This run uses the ASAP7 PDK with modified .lib files. The gates' delay, capacitance and power values were changed, so the results differ from those of the original ASAP7. The other PDK files (.lef, .gds, wire RC) are unchanged.

[src/rtl/branch_exec.sv]
// Branch execution unit: resolves the single buffered conditional branch once both operands are ready,
// pulses done/flush and holds a redirect to fetch until it is acknowledged.
// Opcodes: BEQ=0 BNE=1 BLT=2 BGE=3 BLTU=4 BGEU=5, anything else never taken. Tag value 0 means UNLOCKED.
module branch_exec #(
    parameter int ADDR_W = 32,
    parameter int WORD_W = 32,
    parameter int TAG_W  = 4
) (
    input  logic              clk,
    input  logic              rst,
    input  logic              rdy,
    input  logic              branch_busy_in,
    input  logic [2:0]        branch_op_in,
    input  logic [TAG_W-1:0]  branch_tagx_in,
    input  logic [TAG_W-1:0]  branch_tagy_in,
    input  logic [WORD_W-1:0] branch_datax_in,
    input  logic [WORD_W-1:0] branch_datay_in,
    input  logic [ADDR_W-1:0] pc_in,
    input  logic [WORD_W-1:0] branch_offset_in,
    output logic              done_out,
    output logic              jump_valid_out,
    output logic [ADDR_W-1:0] jump_pc_out,
    input  logic              jump_ack_in,
    output logic              flush_out,
    output logic [31:0]       branch_cnt_out,
    output logic [31:0]       taken_cnt_out
);

    localparam logic [1:0] S_IDLE     = 2'd0;
    localparam logic [1:0] S_EVAL     = 2'd1;
    localparam logic [1:0] S_REDIRECT = 2'd2;

    localparam logic [2:0] OP_BEQ  = 3'd0;
    localparam logic [2:0] OP_BNE  = 3'd1;
    localparam logic [2:0] OP_BLT  = 3'd2;
    localparam logic [2:0] OP_BGE  = 3'd3;
    localparam logic [2:0] OP_BLTU = 3'd4;
    localparam logic [2:0] OP_BGEU = 3'd5;

    localparam logic [TAG_W-1:0] UNLOCKED = '0;

    function automatic logic branch_taken(input logic [2:0] op,
                                          input logic [WORD_W-1:0] x,
                                          input logic [WORD_W-1:0] y);
        logic signed [WORD_W-1:0] sx;
        logic signed [WORD_W-1:0] sy;
        sx = x;
        sy = y;
        case (op)
            OP_BEQ:  return x == y;
            OP_BNE:  return x != y;
            OP_BLT:  return sx < sy;
            OP_BGE:  return sx >= sy;
            OP_BLTU: return x < y;
            OP_BGEU: return x >= y;
            default: return 1'b0;
        endcase
    endfunction

    logic [1:0]        state_q, state_d;
    logic [2:0]        op_q, op_d;
    logic [WORD_W-1:0] x_q, x_d;
    logic [WORD_W-1:0] y_q, y_d;
    logic [ADDR_W-1:0] jump_pc_q, jump_pc_d;
    logic [31:0]       branch_cnt_q, branch_cnt_d;
    logic [31:0]       taken_cnt_q, taken_cnt_d;
    logic              taken;
    logic [ADDR_W-1:0] offset_ext;

    assign offset_ext = ADDR_W'($signed(branch_offset_in));
    assign taken      = branch_taken(op_q, x_q, y_q);

    // Outputs decode from state so that rdy=0 freezes (and stretches) them for free.
    assign done_out       = (state_q == S_EVAL);
    assign flush_out      = done_out && taken;
    assign jump_valid_out = flush_out || (state_q == S_REDIRECT);
    assign jump_pc_out    = jump_pc_q;
    assign branch_cnt_out = branch_cnt_q;
    assign taken_cnt_out  = taken_cnt_q;

    always_comb begin
        state_d      = state_q;
        op_d         = op_q;
        x_d          = x_q;
        y_d          = y_q;
        jump_pc_d    = jump_pc_q;
        branch_cnt_d = branch_cnt_q;
        taken_cnt_d  = taken_cnt_q;
        if (rdy) begin
            case (state_q)
                S_IDLE: begin
                    if (branch_busy_in && branch_tagx_in == UNLOCKED && branch_tagy_in == UNLOCKED) begin
                        op_d      = branch_op_in;
                        x_d       = branch_datax_in;
                        y_d       = branch_datay_in;
                        jump_pc_d = pc_in + offset_ext;
                        state_d   = S_EVAL;
                    end
                end
                S_EVAL: begin
                    branch_cnt_d = branch_cnt_q + 32'd1;
                    if (taken) begin
                        taken_cnt_d = taken_cnt_q + 32'd1;
                        state_d     = S_REDIRECT;
                    end else begin
                        state_d = S_IDLE;
                    end
                end
                S_REDIRECT: begin
                    if (jump_ack_in) state_d = S_IDLE;
                end
                default: state_d = S_IDLE;
            endcase
        end
    end

    always_ff @(posedge clk) begin
        if (!rst) begin
            state_q      <= S_IDLE;
            jump_pc_q    <= '0;
            branch_cnt_q <= '0;
            taken_cnt_q  <= '0;
        end else begin
            state_q      <= state_d;
            jump_pc_q    <= jump_pc_d;
            branch_cnt_q <= branch_cnt_d;
            taken_cnt_q  <= taken_cnt_d;
        end
    end

    // Operand latches are only observed in EVAL, after a capture, so they need no reset.
    always_ff @(posedge clk) begin
        op_q <= op_d;
        x_q  <= x_d;
        y_q  <= y_d;
    end

endmodule

[config.mk]
export PLATFORM = asap7
export DESIGN_NAME = branch_exec
export DESIGN_NICKNAME = d
export VERILOG_FILES = /design/src/rtl/branch_exec.sv
export SDC_FILE = /design/constraint.sdc
export NUM_CORES = 1
export LEC_CHECK = 0
export ABC_AREA = 1
export BUFFER_PORTS_ARGS = -buffer_cell BUFx3_ASAP7_75t_R
export CAP_MARGIN = 20
export CORE_UTILIZATION = 58
export CORNER = WC
export CTS_CLUSTER_DIAMETER = 50
export DETAILED_ROUTE_END_ITERATION = 8
export PLACE_DENSITY = 0.89
export SLEW_MARGIN = 40
export SYNTH_ARGS = -nofsm -noshare
export SYNTH_HDL_FRONTEND = slang
export SYNTH_SLANG_ARGS = --single-unit
export TNS_END_PERCENT = 30
export WC_NLDM_LIB_FILES = /design/modified/asap7sc7p5t_AO_RVT_SS_nldm_211120.lib /design/modified/asap7sc7p5t_INVBUF_RVT_SS_nldm_220122.lib /design/modified/asap7sc7p5t_OA_RVT_SS_nldm_211120.lib /design/modified/asap7sc7p5t_SIMPLE_RVT_SS_nldm_211120.lib /design/modified/asap7sc7p5t_SEQ_RVT_SS_nldm_220123.lib
[constraint.sdc]
# times in ps, capacitances in fF
create_clock -name clk -period 445 [get_ports clk]
set_input_delay 22.25 -clock clk [delete_from_list [all_inputs] [get_ports clk]]
set_output_delay 22.25 -clock clk [all_outputs]
set_load 0.5 [all_outputs]
[asap7_excerpts/config.mk]
# Excerpt of asap7/config.mk
# The design's config.mk overrides what is set with ?=.
export DONT_USE_CELLS          = *x1p*_ASAP7* *xp*_ASAP7*
export DONT_USE_CELLS          += SDF* ICG*
export IO_PLACER_H             ?= M4
export IO_PLACER_V             ?= M5
export PLACE_DENSITY ?= 0.60
export MIN_ROUTING_LAYER       ?= M2
export MIN_CLK_ROUTING_LAYER   ?= M4
export MAX_ROUTING_LAYER       ?= M7
[asap7_excerpts/tech.lef]
# Excerpt of asap7/lef/asap7_tech_1x_201209.lef
LAYER M1
  TYPE ROUTING ;
  DIRECTION VERTICAL ;
  PITCH 0.036 ;
  WIDTH 0.018 ;
END M1
LAYER M2
  TYPE ROUTING ;
  DIRECTION HORIZONTAL ;
  WIDTH 0.018 ;
  PITCH 0.045 0.036 ;
END M2
LAYER M3
  TYPE ROUTING ;
  DIRECTION VERTICAL ;
  PITCH 0.036 ;
  WIDTH 0.018 ;
END M3
LAYER M4
  TYPE ROUTING ;
  DIRECTION HORIZONTAL ;
  PITCH 0.048 ;
  WIDTH 0.024 ;
END M4
LAYER M5
  TYPE ROUTING ;
  DIRECTION VERTICAL ;
  PITCH 0.048 ;
  WIDTH 0.024 ;
END M5
LAYER M6
  TYPE ROUTING ;
  DIRECTION HORIZONTAL ;
  PITCH 0.064 ;
  WIDTH 0.032 ;
END M6
LAYER M7
  TYPE ROUTING ;
  DIRECTION VERTICAL ;
  PITCH 0.064 ;
  WIDTH 0.032 ;
  TYPE ROUTING ;
  DIRECTION VERTICAL ;
END M7
# Excerpt of asap7/lef/asap7sc7p5t_28_R_1x_220121a.lef
SITE asap7sc7p5t
  CLASS CORE ;
  SIZE 0.054 BY 0.270 ;
END asap7sc7p5t
[asap7_excerpts/setRC.tcl]
# Excerpt of asap7/setRC.tcl
# Resistance in kohm and capacitance in fF, per um of wire. Final timing uses extracted values instead.
set_layer_rc -layer M2 -resistance 4.62311E-02 -capacitance 1.84542E-01
set_layer_rc -layer M3 -resistance 3.63251E-02 -capacitance 1.53955E-01
set_layer_rc -layer M4 -resistance 2.03083E-02 -capacitance 1.89434E-01
set_layer_rc -layer M5 -resistance 1.93005E-02 -capacitance 1.71593E-01
set_layer_rc -layer M6 -resistance 1.18619E-02 -capacitance 1.76146E-01
set_layer_rc -layer M7 -resistance 1.25311E-02 -capacitance 1.47030E-01
set_wire_rc -signal -resistance 3.23151E-02 -capacitance 1.73323E-01
set_wire_rc -clock -resistance 5.13971E-02 -capacitance 1.44549E-01
[asap7_excerpts/modified/cells.lib]
/* modified .lib (not the original values) */
/* Excerpt of the modified library that the flow read. It holds, for a selection of cell families,
   the type with the most total area after synthesis (run 1). Some cells of the worst setup path
   after synthesis (run 1) are included. Some of that path's arcs have their delay table, with only
   the index points near the path's slews and loads. Where several tables fit an arc's edges, the
   slowest sets its delay; tables that set no delay on this path are left out. Further tables are
   examples, with their first few index points only. All files have the units and conditions of the
   first. Other cells, attributes and tables are omitted. */
/* /design/modified/asap7sc7p5t_AO_RVT_SS_nldm_211120.lib (modified) */
library (asap7sc7p5t_AO_RVT_SS_nldm_211120) {
  delay_model : table_lookup;
  capacitive_load_unit (1,ff);
  leakage_power_unit : "1pW";
  time_unit : "1ps";
  voltage_unit : "1V";
  nom_voltage : 0.63;
  lu_table_template (delay_template_7x7_x1) {
    variable_1 : input_net_transition;
    variable_2 : total_output_net_capacitance;
  }
  power_lut_template (power_template_7x7_x1) {
    variable_1 : input_transition_time;
    variable_2 : total_output_net_capacitance;
  }
  cell (AOI21x1_ASAP7_75t_R) {
    area : 0.11664;
    leakage_power () {
      value : 1808.77;
    }
    pin (Y) {
      direction : output;
      function : "(!A1 * !B) + (!A2 * !B)";
      timing () {
        related_pin : "A2";
        timing_sense : negative_unate;
        timing_type : combinational;
        cell_rise (delay_template_7x7_x1) {
          index_1 ("5, 10, 20");
          index_2 ("1.44, 2.88");
          values ( \
            "12.834, 18.8738", \
            "13.779, 19.8395", \
            "15.473, 21.5696" \
          );
        }
      }
      internal_power () {
        related_pin : "B";
        when : "(!A1 * !A2)";
        rise_power (power_template_7x7_x1) {
          index_1 ("5, 10");
          index_2 ("0.36, 0.72");
          values ( \
            "0.122398, 0.123896", \
            "0.120288, 0.121083" \
          );
        }
      }
    }
    pin (A1) {
      direction : input;
      capacitance : 0.916211;
      rise_capacitance : 0.908521;
      fall_capacitance : 0.916211;
    }
    pin (A2) {
      direction : input;
      capacitance : 0.787963;
      rise_capacitance : 0.787963;
      fall_capacitance : 0.785962;
    }
    pin (B) {
      direction : input;
      capacitance : 0.949051;
      rise_capacitance : 0.949051;
      fall_capacitance : 0.947174;
    }
  }
}
/* /design/modified/asap7sc7p5t_INVBUF_RVT_SS_nldm_220122.lib (modified) */
library (asap7sc7p5t_INVBUF_RVT_SS_nldm_211120) {
  lu_table_template (delay_template_7x7_x1) {
    variable_1 : input_net_transition;
    variable_2 : total_output_net_capacitance;
  }
  cell (BUFx12f_ASAP7_75t_R) {
    area : 0.26244;
    pin (Y) {
      direction : output;
      function : "A";
      timing () {
        related_pin : "A";
        timing_sense : positive_unate;
        timing_type : combinational;
        cell_fall (delay_template_7x7_x1) {
          index_1 ("5, 10, 20");
          index_2 ("5.76, 11.52, 23.04");
          values ( \
            "18.0058, 20.6591, 25.0548", \
            "19.3789, 22.0164, 26.4756", \
            "22.0851, 24.7305, 29.1412" \
          );
        }
      }
    }
    pin (A) {
      direction : input;
      capacitance : 1.69712;
      rise_capacitance : 1.69712;
      fall_capacitance : 1.69636;
    }
  }
  cell (BUFx2_ASAP7_75t_R) {
    area : 0.0729;
    leakage_power () {
      value : 2131.07;
    }
    pin (Y) {
      direction : output;
      function : "A";
    }
    pin (A) {
      direction : input;
      capacitance : 0.39507;
      rise_capacitance : 0.39507;
      fall_capacitance : 0.394973;
    }
  }
  cell (INVx1_ASAP7_75t_R) {
    area : 0.04374;
    leakage_power () {
      value : 487.939;
    }
    pin (Y) {
      direction : output;
      function : "!A";
      timing () {
        related_pin : "A";
        timing_sense : negative_unate;
        timing_type : combinational;
        cell_fall (delay_template_7x7_x1) {
          index_1 ("20, 40, 80");
          index_2 ("0.72, 1.44, 2.88");
          values ( \
            "7.45993, 9.66739, 13.5849", \
            "10.0592, 13.1788, 17.8776", \
            "13.5658, 18.0627, 24.6556" \
          );
        }
      }
    }
    pin (A) {
      direction : input;
      capacitance : 0.549828;
      rise_capacitance : 0.549828;
      fall_capacitance : 0.549206;
    }
  }
}
/* /design/modified/asap7sc7p5t_OA_RVT_SS_nldm_211120.lib (modified) */
library (asap7sc7p5t_OA_RVT_SS_nldm_211120) {
  lu_table_template (delay_template_7x7_x1) {
    variable_1 : input_net_transition;
    variable_2 : total_output_net_capacitance;
  }
  cell (OAI21x1_ASAP7_75t_R) {
    area : 0.11664;
    leakage_power () {
      value : 2100.13;
    }
    pin (Y) {
      direction : output;
      function : "(!A1 * !A2) + (!B)";
      timing () {
        related_pin : "B";
        timing_sense : negative_unate;
        timing_type : combinational;
        when : "(!A1 * A2)";
        cell_fall (delay_template_7x7_x1) {
          index_1 ("20, 40, 80");
          index_2 ("0.72, 1.44, 2.88");
          values ( \
            "13.6778, 16.4822, 21.8415", \
            "17.8419, 21.5013, 27.6511", \
            "23.4235, 28.5136, 36.7184" \
          );
        }
      }
    }
    pin (A1) {
      direction : input;
      capacitance : 0.802027;
      rise_capacitance : 0.802027;
      fall_capacitance : 0.794414;
    }
    pin (A2) {
      direction : input;
      capacitance : 0.682006;
      rise_capacitance : 0.682006;
      fall_capacitance : 0.680549;
    }
    pin (B) {
      direction : input;
      capacitance : 0.910697;
      rise_capacitance : 0.909979;
      fall_capacitance : 0.910697;
    }
  }
}
/* /design/modified/asap7sc7p5t_SIMPLE_RVT_SS_nldm_211120.lib (modified) */
library (asap7sc7p5t_SIMPLE_RVT_SS_nldm_211120) {
  lu_table_template (delay_template_7x7_x1) {
    variable_1 : input_net_transition;
    variable_2 : total_output_net_capacitance;
  }
  power_lut_template (power_template_7x7_x1) {
    variable_1 : input_transition_time;
    variable_2 : total_output_net_capacitance;
  }
  cell (AND2x2_ASAP7_75t_R) {
    area : 0.08748;
    leakage_power () {
      value : 3184.43;
    }
    pin (Y) {
      direction : output;
      function : "(A * B)";
      timing () {
        related_pin : "A";
        timing_sense : positive_unate;
        timing_type : combinational;
        cell_rise (delay_template_7x7_x1) {
          index_1 ("5, 10, 20");
          index_2 ("1.44, 2.88, 5.76");
          values ( \
            "23.2319, 27.8902, 36.0948", \
            "24.4026, 29.0586, 37.2689", \
            "26.5533, 31.1948, 39.4026" \
          );
        }
      }
    }
    pin (A) {
      direction : input;
      capacitance : 0.443021;
      rise_capacitance : 0.443021;
      fall_capacitance : 0.432782;
    }
    pin (B) {
      direction : input;
      capacitance : 0.485484;
      rise_capacitance : 0.484989;
      fall_capacitance : 0.485484;
    }
  }
  cell (MAJx2_ASAP7_75t_R) {
    area : 0.13122;
    leakage_power () {
      value : 2529.21;
    }
    pin (Y) {
      direction : output;
      function : "(A * B) + (A * C) + (B * C)";
      timing () {
        related_pin : "A";
        timing_sense : positive_unate;
        timing_type : combinational;
        cell_rise (delay_template_7x7_x1) {
          index_1 ("5, 10, 20");
          index_2 ("1.44, 2.88");
          values ( \
            "28.8561, 34.2155", \
            "30.2442, 35.5887", \
            "33.1536, 38.4864" \
          );
        }
      }
    }
    pin (A) {
      direction : input;
      capacitance : 0.422469;
      rise_capacitance : 0.422251;
      fall_capacitance : 0.422469;
    }
    pin (B) {
      direction : input;
      capacitance : 0.795135;
      rise_capacitance : 0.788751;
      fall_capacitance : 0.795135;
    }
    pin (C) {
      direction : input;
      capacitance : 0.670792;
      rise_capacitance : 0.670792;
      fall_capacitance : 0.669495;
    }
  }
  cell (NAND2x1_ASAP7_75t_R) {
    area : 0.08748;
    leakage_power () {
      value : 683.333;
    }
    pin (Y) {
      direction : output;
      function : "(!A) + (!B)";
      timing () {
        related_pin : "B";
        timing_sense : negative_unate;
        timing_type : combinational;
        cell_fall (delay_template_7x7_x1) {
          index_1 ("10, 20");
          index_2 ("0.72, 1.44");
          values ( \
            "9.62631, 12.5241", \
            "12.2871, 15.5891" \
          );
        }
      }
    }
    pin (A) {
      direction : input;
      capacitance : 0.712172;
      rise_capacitance : 0.712172;
      fall_capacitance : 0.687163;
    }
    pin (B) {
      direction : input;
      capacitance : 0.711822;
      rise_capacitance : 0.711751;
      fall_capacitance : 0.711822;
    }
  }
  cell (NOR2x1_ASAP7_75t_R) {
    area : 0.08748;
    leakage_power () {
      value : 1825.92;
    }
    pin (Y) {
      direction : output;
      function : "(!A * !B)";
      timing () {
        related_pin : "A";
        timing_sense : negative_unate;
        timing_type : combinational;
        cell_rise (delay_template_7x7_x1) {
          index_1 ("5, 10, 20, 40");
          index_2 ("1.44, 2.88");
          values ( \
            "10.4131, 15.5644", \
            "11.3464, 16.5188", \
            "12.9482, 18.1521", \
            "15.6288, 21.0962" \
          );
        }
      }
      internal_power () {
        related_pin : "B";
        rise_power (power_template_7x7_x1) {
          index_1 ("5, 10");
          index_2 ("0.72, 1.44, 2.88");
          values ( \
            "0.127135, 0.128985, 0.130001", \
            "0.123726, 0.125945, 0.127802" \
          );
        }
      }
    }
    pin (A) {
      direction : input;
      capacitance : 1.06243;
      rise_capacitance : 1.03179;
      fall_capacitance : 1.06243;
    }
    pin (B) {
      direction : input;
      capacitance : 1.07989;
      rise_capacitance : 1.07989;
      fall_capacitance : 1.07794;
    }
  }
  cell (OR3x1_ASAP7_75t_R) {
    area : 0.08748;
    leakage_power () {
      value : 1526.21;
    }
    pin (Y) {
      direction : output;
      function : "(A) + (B) + (C)";
      timing () {
        related_pin : "A";
        timing_sense : positive_unate;
        timing_type : combinational;
        cell_rise (delay_template_7x7_x1) {
          index_1 ("5, 10");
          index_2 ("0.72, 1.44, 2.88");
          values ( \
            "12.3205, 15.4417, 21.4227", \
            "13.4374, 16.574, 22.5831" \
          );
        }
      }
    }
    pin (A) {
      direction : input;
      capacitance : 0.532704;
      rise_capacitance : 0.532704;
      fall_capacitance : 0.531986;
    }
    pin (B) {
      direction : input;
      capacitance : 0.495576;
      rise_capacitance : 0.48918;
      fall_capacitance : 0.495576;
    }
    pin (C) {
      direction : input;
      capacitance : 0.496081;
      rise_capacitance : 0.487415;
      fall_capacitance : 0.496081;
    }
  }
  cell (XOR2x1_ASAP7_75t_R) {
    area : 0.17496;
    pin (Y) {
      direction : output;
      function : "(A * !B) + (!A * B)";
      timing () {
        related_pin : "B";
        timing_sense : positive_unate;
        timing_type : combinational;
        when : "!A";
        cell_fall (delay_template_7x7_x1) {
          index_1 ("10, 20, 40");
          index_2 ("0.72, 1.44, 2.88, 5.76");
          values ( \
            "33.8084, 36.6734, 41.5045, 49.6355", \
            "36.2891, 39.3702, 44.1001, 52.462", \
            "42.3996, 45.2239, 49.9793, 58.0943" \
          );
        }
      }
    }
    pin (A) {
      direction : input;
      capacitance : 1.06976;
      rise_capacitance : 1.06976;
      fall_capacitance : 1.05737;
    }
    pin (B) {
      direction : input;
      capacitance : 1.07561;
      rise_capacitance : 1.07561;
      fall_capacitance : 1.04034;
    }
  }
  cell (XOR2x2_ASAP7_75t_R) {
    area : 0.16038;
    leakage_power () {
      value : 2435.73;
    }
    pin (Y) {
      direction : output;
      function : "(A * !B) + (!A * B)";
    }
    pin (A) {
      direction : input;
      capacitance : 0.643914;
      rise_capacitance : 0.595465;
      fall_capacitance : 0.643914;
    }
    pin (B) {
      direction : input;
      capacitance : 0.684879;
      rise_capacitance : 0.684879;
      fall_capacitance : 0.678796;
    }
  }
}
/* /design/modified/asap7sc7p5t_SEQ_RVT_SS_nldm_220123.lib (modified) */
library (asap7sc7p5t_SEQ_RVT_SS_nldm_220123) {
  lu_table_template (delay_template_7x7) {
    variable_1 : input_net_transition;
    variable_2 : total_output_net_capacitance;
  }
  power_lut_template (passive_power_template_7x1) {
    variable_1 : input_transition_time;
  }
  cell (DFFHQNx1_ASAP7_75t_R) {
    area : 0.2916;
    leakage_power () {
      value : 3903.82;
    }
    pin (QN) {
      direction : output;
      function : "IQN";
      timing () {
        related_pin : "CLK";
        timing_sense : non_unate;
        timing_type : rising_edge;
        cell_fall (delay_template_7x7) {
          index_1 ("5, 10");
          index_2 ("2.88, 5.76, 11.52");
          values ( \
            "61.424, 74.3709, 95.5862", \
            "62.6627, 75.6133, 96.8252" \
          );
        }
      }
    }
    pin (CLK) {
      direction : input;
      capacitance : 0.491302;
      rise_capacitance : 0.491224;
      fall_capacitance : 0.491302;
      internal_power () {
        when : "(!D * !QN)";
        fall_power (passive_power_template_7x1) {
          index_1 ("5, 10, 20");
          values ( \
            "0.279807, 0.278503, 0.275963" \
          );
        }
      }
    }
    pin (D) {
      direction : input;
      capacitance : 0.577199;
      rise_capacitance : 0.577199;
      fall_capacitance : 0.570523;
    }
    ff (IQN,IQNN) {
      clocked_on : "CLK";
      next_state : "!D";
    }
  }
}
The following results are with the modified .lib, not the original.
# Word-level counts from Yosys, hierarchy flattened
# Index checks and enable logic that the tools add are counted.
dict set report word_totals {
  reg_bits 165
  in_bits 144
  output_inout_bits 99
  word_cells 42
}
dict set report classes {
  addsub 3
  order_cmp 4
  n_eq_ne 11
  mux 5
  n_reduce_logical 12
}
# operator n
set op_table {}
lappend op_table {{adder 32 x 1 -> 32 bit, second input constant} 2}
lappend op_table {{>= comparator 32 bit} 2}
lappend op_table {{< comparator 32 bit} 2}
lappend op_table {{adder 32 bit} 1}
lappend op_table {{equality test 32 bit} 1}
lappend op_table {{inequality test 32 bit} 1}
lappend op_table {{AND reduction 3 bit} 3}
lappend op_table {{logical NOT 4 bit} 2}
lappend op_table {{equality test 3 x 2 -> 1 bit, second input constant} 2}
lappend op_table {{equality test 3 bit, second input constant} 2}
lappend op_table {{two-way mux 2 bit} 3}
lappend op_table {{one-hot mux 1 bit (6 select lines)} 1}
lappend op_table {{one-hot mux 2 bit (3 select lines)} 1}
lappend op_table {{inequality test 2 bit, second input constant} 2}
lappend op_table {{equality test 3 x 1 -> 1 bit, second input constant} 1}
lappend op_table {{logical AND 1 bit} 3}
lappend op_table {{logical NOT 3 bit} 1}
lappend op_table {{equality test 2 x 1 -> 1 bit, second input constant} 1}
lappend op_table {{equality test 2 bit, second input constant} 1}
lappend op_table {{logical NOT 2 bit} 1}
lappend op_table {{AND reduction 2 bit} 1}
lappend op_table {{logical OR 1 bit} 1}

# Longest topological paths before layout
# Gate-level depths: netlist (run 1).
dict set report logic_depth {
  ltp_word 5
  mapped_depth 20
  mapped_depth_nobuf 19
}

# Worst setup path before layout (run 1)
# OpenSTA, ideal clock, no wires.
dict set report synth_path {
  path_type {register to register}
  startpoint {register x_q[13]}
  endpoint {register taken_cnt_q[23] (netlist: taken_cnt_out[23])}
  setup_ps 20.1
  arrival_ps 327.9
  setup_slack_ps 97.0
  path_stages_with_launch 15
  n_path_buf 2
  period_less_slack_ps 348.0
  cell_sequence {DFFHQNx1 -> XOR2x1 -> NOR2x1 -> NAND2x1 -> NOR2x1 -> OAI21x1 -> AOI21x1 -> INVx1 -> AOI21x1 -> NOR3x2 -> BUFx12f -> AOI21x1 -> BUFx6f -> NAND2x1 -> AOI21x1}
}
dict set report synth_via {
  elab_chain_cells 3
}
# element line_no
set synth_lines {}
lappend synth_lines {{from (decl)} 62} ;# logic [WORD_W-1:0] x_q, x_d;
lappend synth_lines {{from (signal assigned)} 134} ;# x_q <= x_d;
lappend synth_lines {{>= comparator 32 bit (tied with other cells)} 55} ;# OP_BGEU: return x >= y;
lappend synth_lines {{one-hot mux 1 bit (6 select lines) (*)} 49} ;# case (op)
lappend synth_lines {{AND reduction 3 bit (no source line) (*)} -}
lappend synth_lines {{to (signal assigned)} 127} ;# taken_cnt_q <= taken_cnt_d;
lappend synth_lines {{to (decl)} 66} ;# logic [31:0] taken_cnt_q, taken_cnt_d;
# Mark *: on every way between the ends. The rest lies on a longest branch, timed or not.
# A chain may end at the register's enable or synchronous reset.

# Final worst setup path (run 1)
dict set report layout_path {
  startpoint {register y_q[30]}
  endpoint {output jump_valid_out}
}
dict set report layout_via {
  elab_chain_cells 4
}
# element line_no
set layout_lines {}
lappend layout_lines {{from (decl)} 63} ;# logic [WORD_W-1:0] y_q, y_d;
lappend layout_lines {{from (signal assigned)} 135} ;# y_q <= y_d;
lappend layout_lines {{>= comparator 32 bit (tied with other cells)} 55}
lappend layout_lines {{one-hot mux 1 bit (6 select lines) (*)} 49}
lappend layout_lines {{logical AND 1 bit (*)} 75} ;# assign flush_out = done_out && taken;
lappend layout_lines {{logical OR 1 bit (*)} 76} ;# assign jump_valid_out = flush_out || (state_q == S_REDIRECT);
lappend layout_lines {{to (decl)} 21} ;# output logic jump_valid_out,
# Marked as above.

# The excerpt's cells in the synthesized netlist (run 1)
# cell n area_um2
set synth_cell_usage {}
lappend synth_cell_usage {DFFHQNx1 165 48.114}
lappend synth_cell_usage {NOR2x1 406 35.517}
lappend synth_cell_usage {AOI21x1 160 18.662}
lappend synth_cell_usage {INVx1 413 18.065}
lappend synth_cell_usage {XOR2x2 41 6.576}
lappend synth_cell_usage {NAND2x1 75 6.561}
lappend synth_cell_usage {OAI21x1 49 5.715}
lappend synth_cell_usage {BUFx2 64 4.666}
lappend synth_cell_usage {AND2x2 50 4.374}
lappend synth_cell_usage {XOR2x1 10 1.750}
lappend synth_cell_usage {OR3x1 17 1.487}
lappend synth_cell_usage {BUFx12f 2 0.525}
lappend synth_cell_usage {MAJx2 2 0.262}
lappend synth_cell_usage {{other types (25)} 323 33.578}
lappend synth_cell_usage {{all cells} 1777 185.851}

# Cell delays on the worst setup path before layout (run 1)
# OpenSTA, ideal clock, no wires.
dict set report synth_launch {
  path_type {register to register}
  launch_clk_at_ps 0.0
}
# cell arc edge_in_out in_slew_ps load_fF cell_delay_ps
set synth_arcs {}
lappend synth_arcs {DFFHQNx1 {CLK -> QN} {rise -> fall} 0.0 3.24 61.8}
lappend synth_arcs {XOR2x1 {B -> Y} {fall -> fall} 39.7 2.14 47.4}
lappend synth_arcs {NOR2x1 {A -> Y} {fall -> rise} 33.0 1.97 16.7}
lappend synth_arcs {NAND2x1 {A -> Y} {rise -> fall} 20.7 1.06 14.8}
lappend synth_arcs {NOR2x1 {A -> Y} {fall -> rise} 14.1 2.38 15.4}
lappend synth_arcs {OAI21x1 {B -> Y} {rise -> fall} 22.8 0.79 14.5}
lappend synth_arcs {AOI21x1 {A2 -> Y} {fall -> rise} 15.2 1.95 16.8}
lappend synth_arcs {INVx1 {A -> Y} {rise -> fall} 25.9 0.79 8.5}
lappend synth_arcs {AOI21x1 {A2 -> Y} {fall -> rise} 8.4 2.83 19.3}
lappend synth_arcs {NOR3x2 {A -> Y} {rise -> fall} 33.4 2.38 13.6}
lappend synth_arcs {BUFx12f {A -> Y} {fall -> fall} 15.0 8.80 22.1}
lappend synth_arcs {AOI21x1 {A1 -> Y} {fall -> rise} 11.8 3.87 24.1}
lappend synth_arcs {BUFx6f {A -> Y} {rise -> rise} 43.0 7.49 29.8}
lappend synth_arcs {NAND2x1 {B -> Y} {rise -> fall} 18.7 0.92 12.8}
lappend synth_arcs {AOI21x1 {A1 -> Y} {fall -> rise} 13.9 0.58 10.3}
dict set report synth_path_end {
  arrival_ps 327.9
  required_time_ps 424.9
  setup_slack_ps 97.0
}

The following results are with the modified .lib, not the original.
==> impl_metrics.json, run 1 <==
{
  "holdPathStages": 4,
  "finalCriticalPeriod_ps": 432,
  "initial_utilization_pct": 58.3,
  "yosys.area.top_type": "DFFHQNx1",
  "grt_max_degree": 43,
  "via_per_inst": 6.51,
  "power.total_mw": 0.642,
  "reg2regPathDepth": 15,
  "clk_pin_slew_ps": 20,
  "powerDensity_nw_per_um2": 2800,
  "cts_buffer_depth": 2,
  "crit_fanout": 6,
  "crit_type": "reg2out",
  "yosysTopAreaCellShare_pct": 25.9,
  "max_slew_margin_pct": 53.7,
  "syn_nets": 1922,
  "synth_async_sr_flop_share_pct": 0,
  "syn_inst": 1777,
  "min_to": "jump_pc_out[7]",
  "drive_gt1_share_pct": 32.5,
  "min_period_over_period_pct": 97.1,
  "grt_usage_pct": 13.2,
  "worst_hold_path_type": "in2reg",
  "synthesis.area_sq_um": 186,
  "slew_viol_final": 0,
  "routedWlPerCell_microns": 1.85,
  "worst_clock_skew_ps": 6.80,
  "tritoncts": "built",
  "htreeDepth": 4,
  "gp_congestion": 0.567,
  "synthFlopType": "DFFHQNx1",
  "place.port_buffers": 242,
  "post-route-drc-count": 0,
  "synth.most_common_cell": "INVx1",
  "dieArea_sq_um": 396,
  "synth_common_cells": "INVx1 (413), NOR2x1 (406), DFFHQNx1 (165)",
  "r2r_start": "x_q[31]",
  "dr.pass1.iters": 4,
  "antenna_cells": 0,
  "r2r_slack_ps": 40,
  "hold_start": "branch_busy_in",
  "r2r-end": "taken_cnt_out[2]",
  "cp-end-kind": "output pin",
  "worst_pin_slew_ps": 148,
  "cts_made_buffers": 17,
  "nets": 2369,
  "grt_pass1_vias": 15200,
  "worstPathRequired_ps": 423,
  "drt_iter0_drc": 221,
  "max_clock_freq_mhz": 2320,
  "clkLatencyLatePin_ps": 88,
  "cts_sinks": 165,
  "pin_count": 243,
  "ant_nets": 0,
  "final_hold_viol_count": 0,
  "chipWidth_microns": 19.9,
  "worst_setup_path_start_kind": "register",
  "grt_overflow": 0,
  "cts_root_buf": "BUFx4",
  "hpwl_mm": 2.91,
  "leakagePower_nw": 3630,
  "vias": 15400,
  "drt_wl_total_mm": 4.39,
  "core_sq_um": 319,
  "critical_path_arrival_ps": 410,
  "final_cell_area_sq_um": 230,
  "die_h_microns": 19.9,
  "vdd_drop_max_uv": 1880,
  "area_delta_synth_final_pct": 23.5,
  "status": "completed",
  "grt_first_pass_wirelength_mm": 6.84,
  "setup_viol_count_final": 0,
  "synth.avg_cell_area_sq_um": 0.105,
  "ys_warn_count": 1,
  "max_cap_violations": 0,
  "seq_area_frac_synth_pct": 25.9,
  "synth_area_leaders": "DFFHQNx1 (26%), NOR2x1 (19%), AOI21x1 (10%), INVx1 (9.7%), AO21x1 (6.6%)",
  "synth_cell_types": 38,
  "ys_seq_elements": 165,
  "post_dp_cell_area_sq_um": 206,
  "row_count": 66
}
-- routing by layer --
metal / up-vias / share of wire [%] / global-route usage (%) / wire [microns]
M3: 981 / 53 / 29.6 / 2310
M7: - / 0 / 0 / 0
M6: 0 / 0 / 0 / 0
M1: 6248 / - / - / -
M5: 0 / 4.9 / 4.12 / 213
M4: 219 / 11 / 4.31 / 485
M2: 7967 / 32 / 25.9 / 1380
-- what timing repair did --
item,in CTS,in global routing
hold buffers,214,9
setup buffers,6,21
hold endpoints to repair,93,8
pin swaps,2,11
setup endpoints to repair,2,2
resized for setup,1,6
-- layout by cell type (no fill, tap or decap), drive strengths merged, types with 33 or more instances in the layout --
cell type  instances
AO21             141
INV              436
DFFHQN           165
OAI21             49
AND3              36
OA21              33
AOI21            160
AND2              53
XOR2              51
NOR2             418
BUF              523
NAND2             83
-- cells by family after synthesis --
kind of cell	count (synthesis)	synth area share, %
AO/OA/AOI/OAI	398	22.8
XOR/XNOR	57	5.00
adder cells (fa/ha/maj)	3	0.251
buffers and inverters	500	13.6
flip-flops	165	25.9
AND/OR/NAND/NOR	654	32.5
-- worst max-delay path: stages, from the launching register on --
cell and delay [ps]:
DFFHQNx1 64, INVx1 13, NOR2x1 16, NOR2x1 16
INVx2 10, NOR2x1 10, INVx1 10, NOR2x1 11
NAND2x2 16, INVx1 12, NAND2x2 17, INVx1 8
AOI21x1 13, NOR3x1 14, NOR2x2 14, INVx1 9
NOR2x1 14, NOR2x1 11, AOI21x1 11, INVx1 9
BUFx3 19
-- how the worst max path moves through the flow --
stage | start | endpoint | slack [ps] | cells past startpoint
after floorplan | x_q[13] | taken_cnt_out[23] | 97 | 14
after global placement | x_q[28] | taken_cnt_out[6] | 71 | 16
after detailed placement | x_q[29] | taken_cnt_out[5] | 65 | 17
after CTS | y_q[30] | jump_valid_out | 0.6 | 20
after global routing | y_q[30] | jump_valid_out | -6 | 20
final | y_q[30] | jump_valid_out | 13 | 20
-- registers in the layout (all words and copies together), names as in the netlist --
| register | flops |
|---|---|
| state_q | 2 |
| op_q | 3 |
| y_q | 32 |
| taken_cnt_out | 32 |
| jump_pc_out | 32 |
| x_q | 32 |
| branch_cnt_out | 32 |
-- metrics by stage --
stage	TNS (ps)	setup slack, ps	cells	utilization (%)	hold WS [ps]
CTS	0	0.565	2339	71.2	0.118
detailed placement	0	65.1	2087	64.6	52.2
finish	0	13.0	2369	72.1	3.33
global route	-6.19	-6.19	2369	72.1	0.105
floorplan	0	97.0	1777	-	33.4
global placement	0	71.1	2087	64.6	51.6
-- power by group --
part / total [mW] / switching [mW] / internal (mW)
clock: 0.235 / 0.148 / 0.0874
combinational: 0.182 / 0.112 / 0.0671
sequential: 0.224 / 0.00453 / 0.219
-- cell type report --
class | count | area [sq um]
fillers | 1369 | 88.9
multi-input cells | 1112 | 113
clock buffers | 19 | 3.54
inverters | 424 | 18.8
flip-flops and latches | 165 | 48.1
repair buffers | 504 | 41.1
well taps | 132 | 3.85
clock inverters | 13 | 1.37
(Power assumes the default switching activity.)
==> run 2, diff against run 1 <==
--- a/config.mk
+++ b/config.mk
@@ -8,11 +8,12 @@
 export ABC_AREA = 1
 export BUFFER_PORTS_ARGS = -buffer_cell BUFx3_ASAP7_75t_R
 export CAP_MARGIN = 20
-export CORE_UTILIZATION = 58
+export CORE_UTILIZATION = 30
 export CORNER = WC
 export CTS_CLUSTER_DIAMETER = 50
 export DETAILED_ROUTE_END_ITERATION = 8
-export PLACE_DENSITY = 0.89
+export HOLD_SLACK_MARGIN = 3.0
+export PLACE_DENSITY = 0.56
 export SLEW_MARGIN = 40
 export SYNTH_ARGS = -nofsm -noshare
 export SYNTH_HDL_FRONTEND = slang
The following results are with the modified .lib, not the original.
==> run 2 against run 1 <==
Die area up 83%; total power increased by 8.2%; final area grew 0.84%; first-iteration DRC count decreased by 24%; critical path depth decreased by 4; count of clock-buffer cells in the layout unchanged; critical endpoint unchanged; highest routed layer unchanged.
==> impl_metrics.json, run 2 (synthesis results as in run 1) <==
{
  "status": "completed",
  "via_per_inst": 5.87,
  "min_to": "x_q[5]",
  "layoutNonFillerInstCount": 2400,
  "drive_gt1_share_pct": 31.7,
  "leakagePower_nw": 3600,
  "cpMaxStageDelayCell": "DFFHQNx1",
  "r2r-end": "taken_cnt_out[1]",
  "cts_buffer_depth": 2,
  "max_clock_freq_mhz": 2400,
  "gp_congestion": 0.553,
  "post-route-util_pct": 37.9,
  "grt_pass1_vias": 13700,
  "vdd_drop_max_uv": 2260,
  "final_cell_area_sq_um": 232,
  "max_cap_violations": 0,
  "worst_pin_slew_ps": 162,
  "cp-end-kind": "output pin",
  "worst_setup_path_start_kind": "register",
  "post-route-drc-count": 0,
  "cts_root_buf": "BUFx8",
  "crit_chain": "XOR2x1 > NOR2x1 > INVx1 > NOR2x1 > NAND2x2 > INVx1 > AOI21x1 > OAI21x1 > AOI21x1 > NOR2x2 > INVx1 > NOR2x1 > NOR2x1 > AOI21x1 > INVx1 > BUFx3",
  "place.port_buffers": 242,
  "drt_wl_total_mm": 4.07,
  "clkLatencyLatePin_ps": 83,
  "worstPathRequired_ps": 423,
  "clk_pin_slew_ps": 15,
  "final_common_cell": "INVx1",
  "cpPeakStageDelay_ps": 67,
  "htreeDepth": 4,
  "hpwl_mm": 3.31,
  "final_hold_viol_count": 0,
  "antenna_cells": 0,
  "chipWidth_microns": 26.9,
  "dieArea_sq_um": 723,
  "r2r_slack_ps": 36,
  "post_dp_cell_area_sq_um": 207,
  "grt_usage_pct": 6.97,
  "dr.pass1.iters": 4,
  "fin_ws_ps": 28.7,
  "powerDensity_nw_per_um2": 3000,
  "tritoncts": "built",
  "cts_sinks": 165,
  "setup_viol_count_final": 0,
  "initial_utilization_pct": 30.5,
  "worst_clock_skew_ps": 9.26,
  "pin_count": 243,
  "worst_hold_path_type": "in2reg",
  "nets": 2350,
  "final_cell_mix": "INVx1 (412), NOR2x1 (405), BUFx3 (270), BUFx2 (212), DFFHQNx1 (165)",
  "min_period_over_period_pct": 93.6,
  "core_sq_um": 610,
  "drt_iter0_drc": 168,
  "hold_start": "branch_datax_in[5]",
  "pre_cts_ws_ps": 67.0,
  "regArea_sq_um": 48.1,
  "reg2regPathDepth": 15,
  "r2r_start": "x_q[31]",
  "area_delta_synth_final_pct": 24.6,
  "vias": 14100,
  "critical_path_arrival_ps": 394,
  "multi_input_area_sq_um": 113,
  "finalCriticalPeriod_ps": 416,
  "cts_made_buffers": 17,
  "grt_max_degree": 56,
  "holdPathStages": 6,
  "routedWlPerCell_microns": 1.69,
  "crit_fanout": 4,
  "power.total_mw": 0.694,
  "ant_nets": 0,
  "grt_overflow": 0,
  "crit_type": "reg2out",
  "nFillCells": 3141,
  "die_h_microns": 26.9,
  "grt_first_pass_wirelength_mm": 6.56,
  "slew_viol_final": 0,
  "dp.cells": 2138,
  "row_count": 91,
  "max_slew_margin_pct": 49.3
}
==> run 2: how the worst max path moves through the flow <==
stage	startpoint	endpoint	slack (ps)	cells after the start
6_report	x_q[13]	jump_valid_out	29	16
5_1_grt	x_q[31]	jump_valid_out	-0.6	16
4_1_cts	y_q[27]	jump_valid_out	2	20
3_5_place_dp	x_q[31]	state_q[1]	67	13
3_3_place_gp	taken_cnt_out[0]	taken_cnt_out[25]	71	14
2_1_floorplan	x_q[13]	taken_cnt_out[23]	97	14
==> run 2: cell type report <==
type                       count  area share, %
inverter                     424           8.10
sequential                   165           20.8
multi-input combinational   1112           48.7
tap                          182           2.29
clock buffer                  19           2.37
timing repair buffer         485           17.1
clock inverter                13          0.686
==> run 2: critical path: cells and delay by family (launching register included) <==
| kind | cells | cell delay (ps) |
|---|---|---|
| flops | 1 | 67 |
| simple gates | 6 | 88 |
| compound gates | 4 | 52 |
| buf+inv | 5 | 57 |
| xor+xnor | 1 | 46 |
==> run 2: repair_timing <==
item,4_1_cts,5_1_grt
setup buffers,5,13
pin swaps,2,4
hold buffers,188,24
endpoints found under the setup margin,1,2
endpoints found under the hold margin,94,24
resized for setup,0,2
==> run 2: metal layers <==
metal	up-vias	part of all wire [%]	routed length, microns	global-route usage [%]
M1	6212	-	-	-
M2	7272	43	1740	15.8
M3	447	46	1870	13.2
M4	165	5.7	231	2.33
M5	0	5.5	222	2.87
M6	0	0	0	0
M7	-	0	0	0
==> run 2: where the power goes <==
group          internal [mW]  switching (mW)
registers              0.221         0.00433
clock network          0.134           0.159
logic                 0.0671           0.105
==> run 2: through the flow <==
| stage | setup TNS (ps) | hold slack (ps) |
|---|---|---|
| floorplan | 0 | 33.4 |
| global route | -0.630 | 3.11 |
| CTS | 0 | 3.07 |
| detailed placement | 0 | 52.2 |
| finish | 0 | 7.50 |
| global placement | 0 | 52.0 |
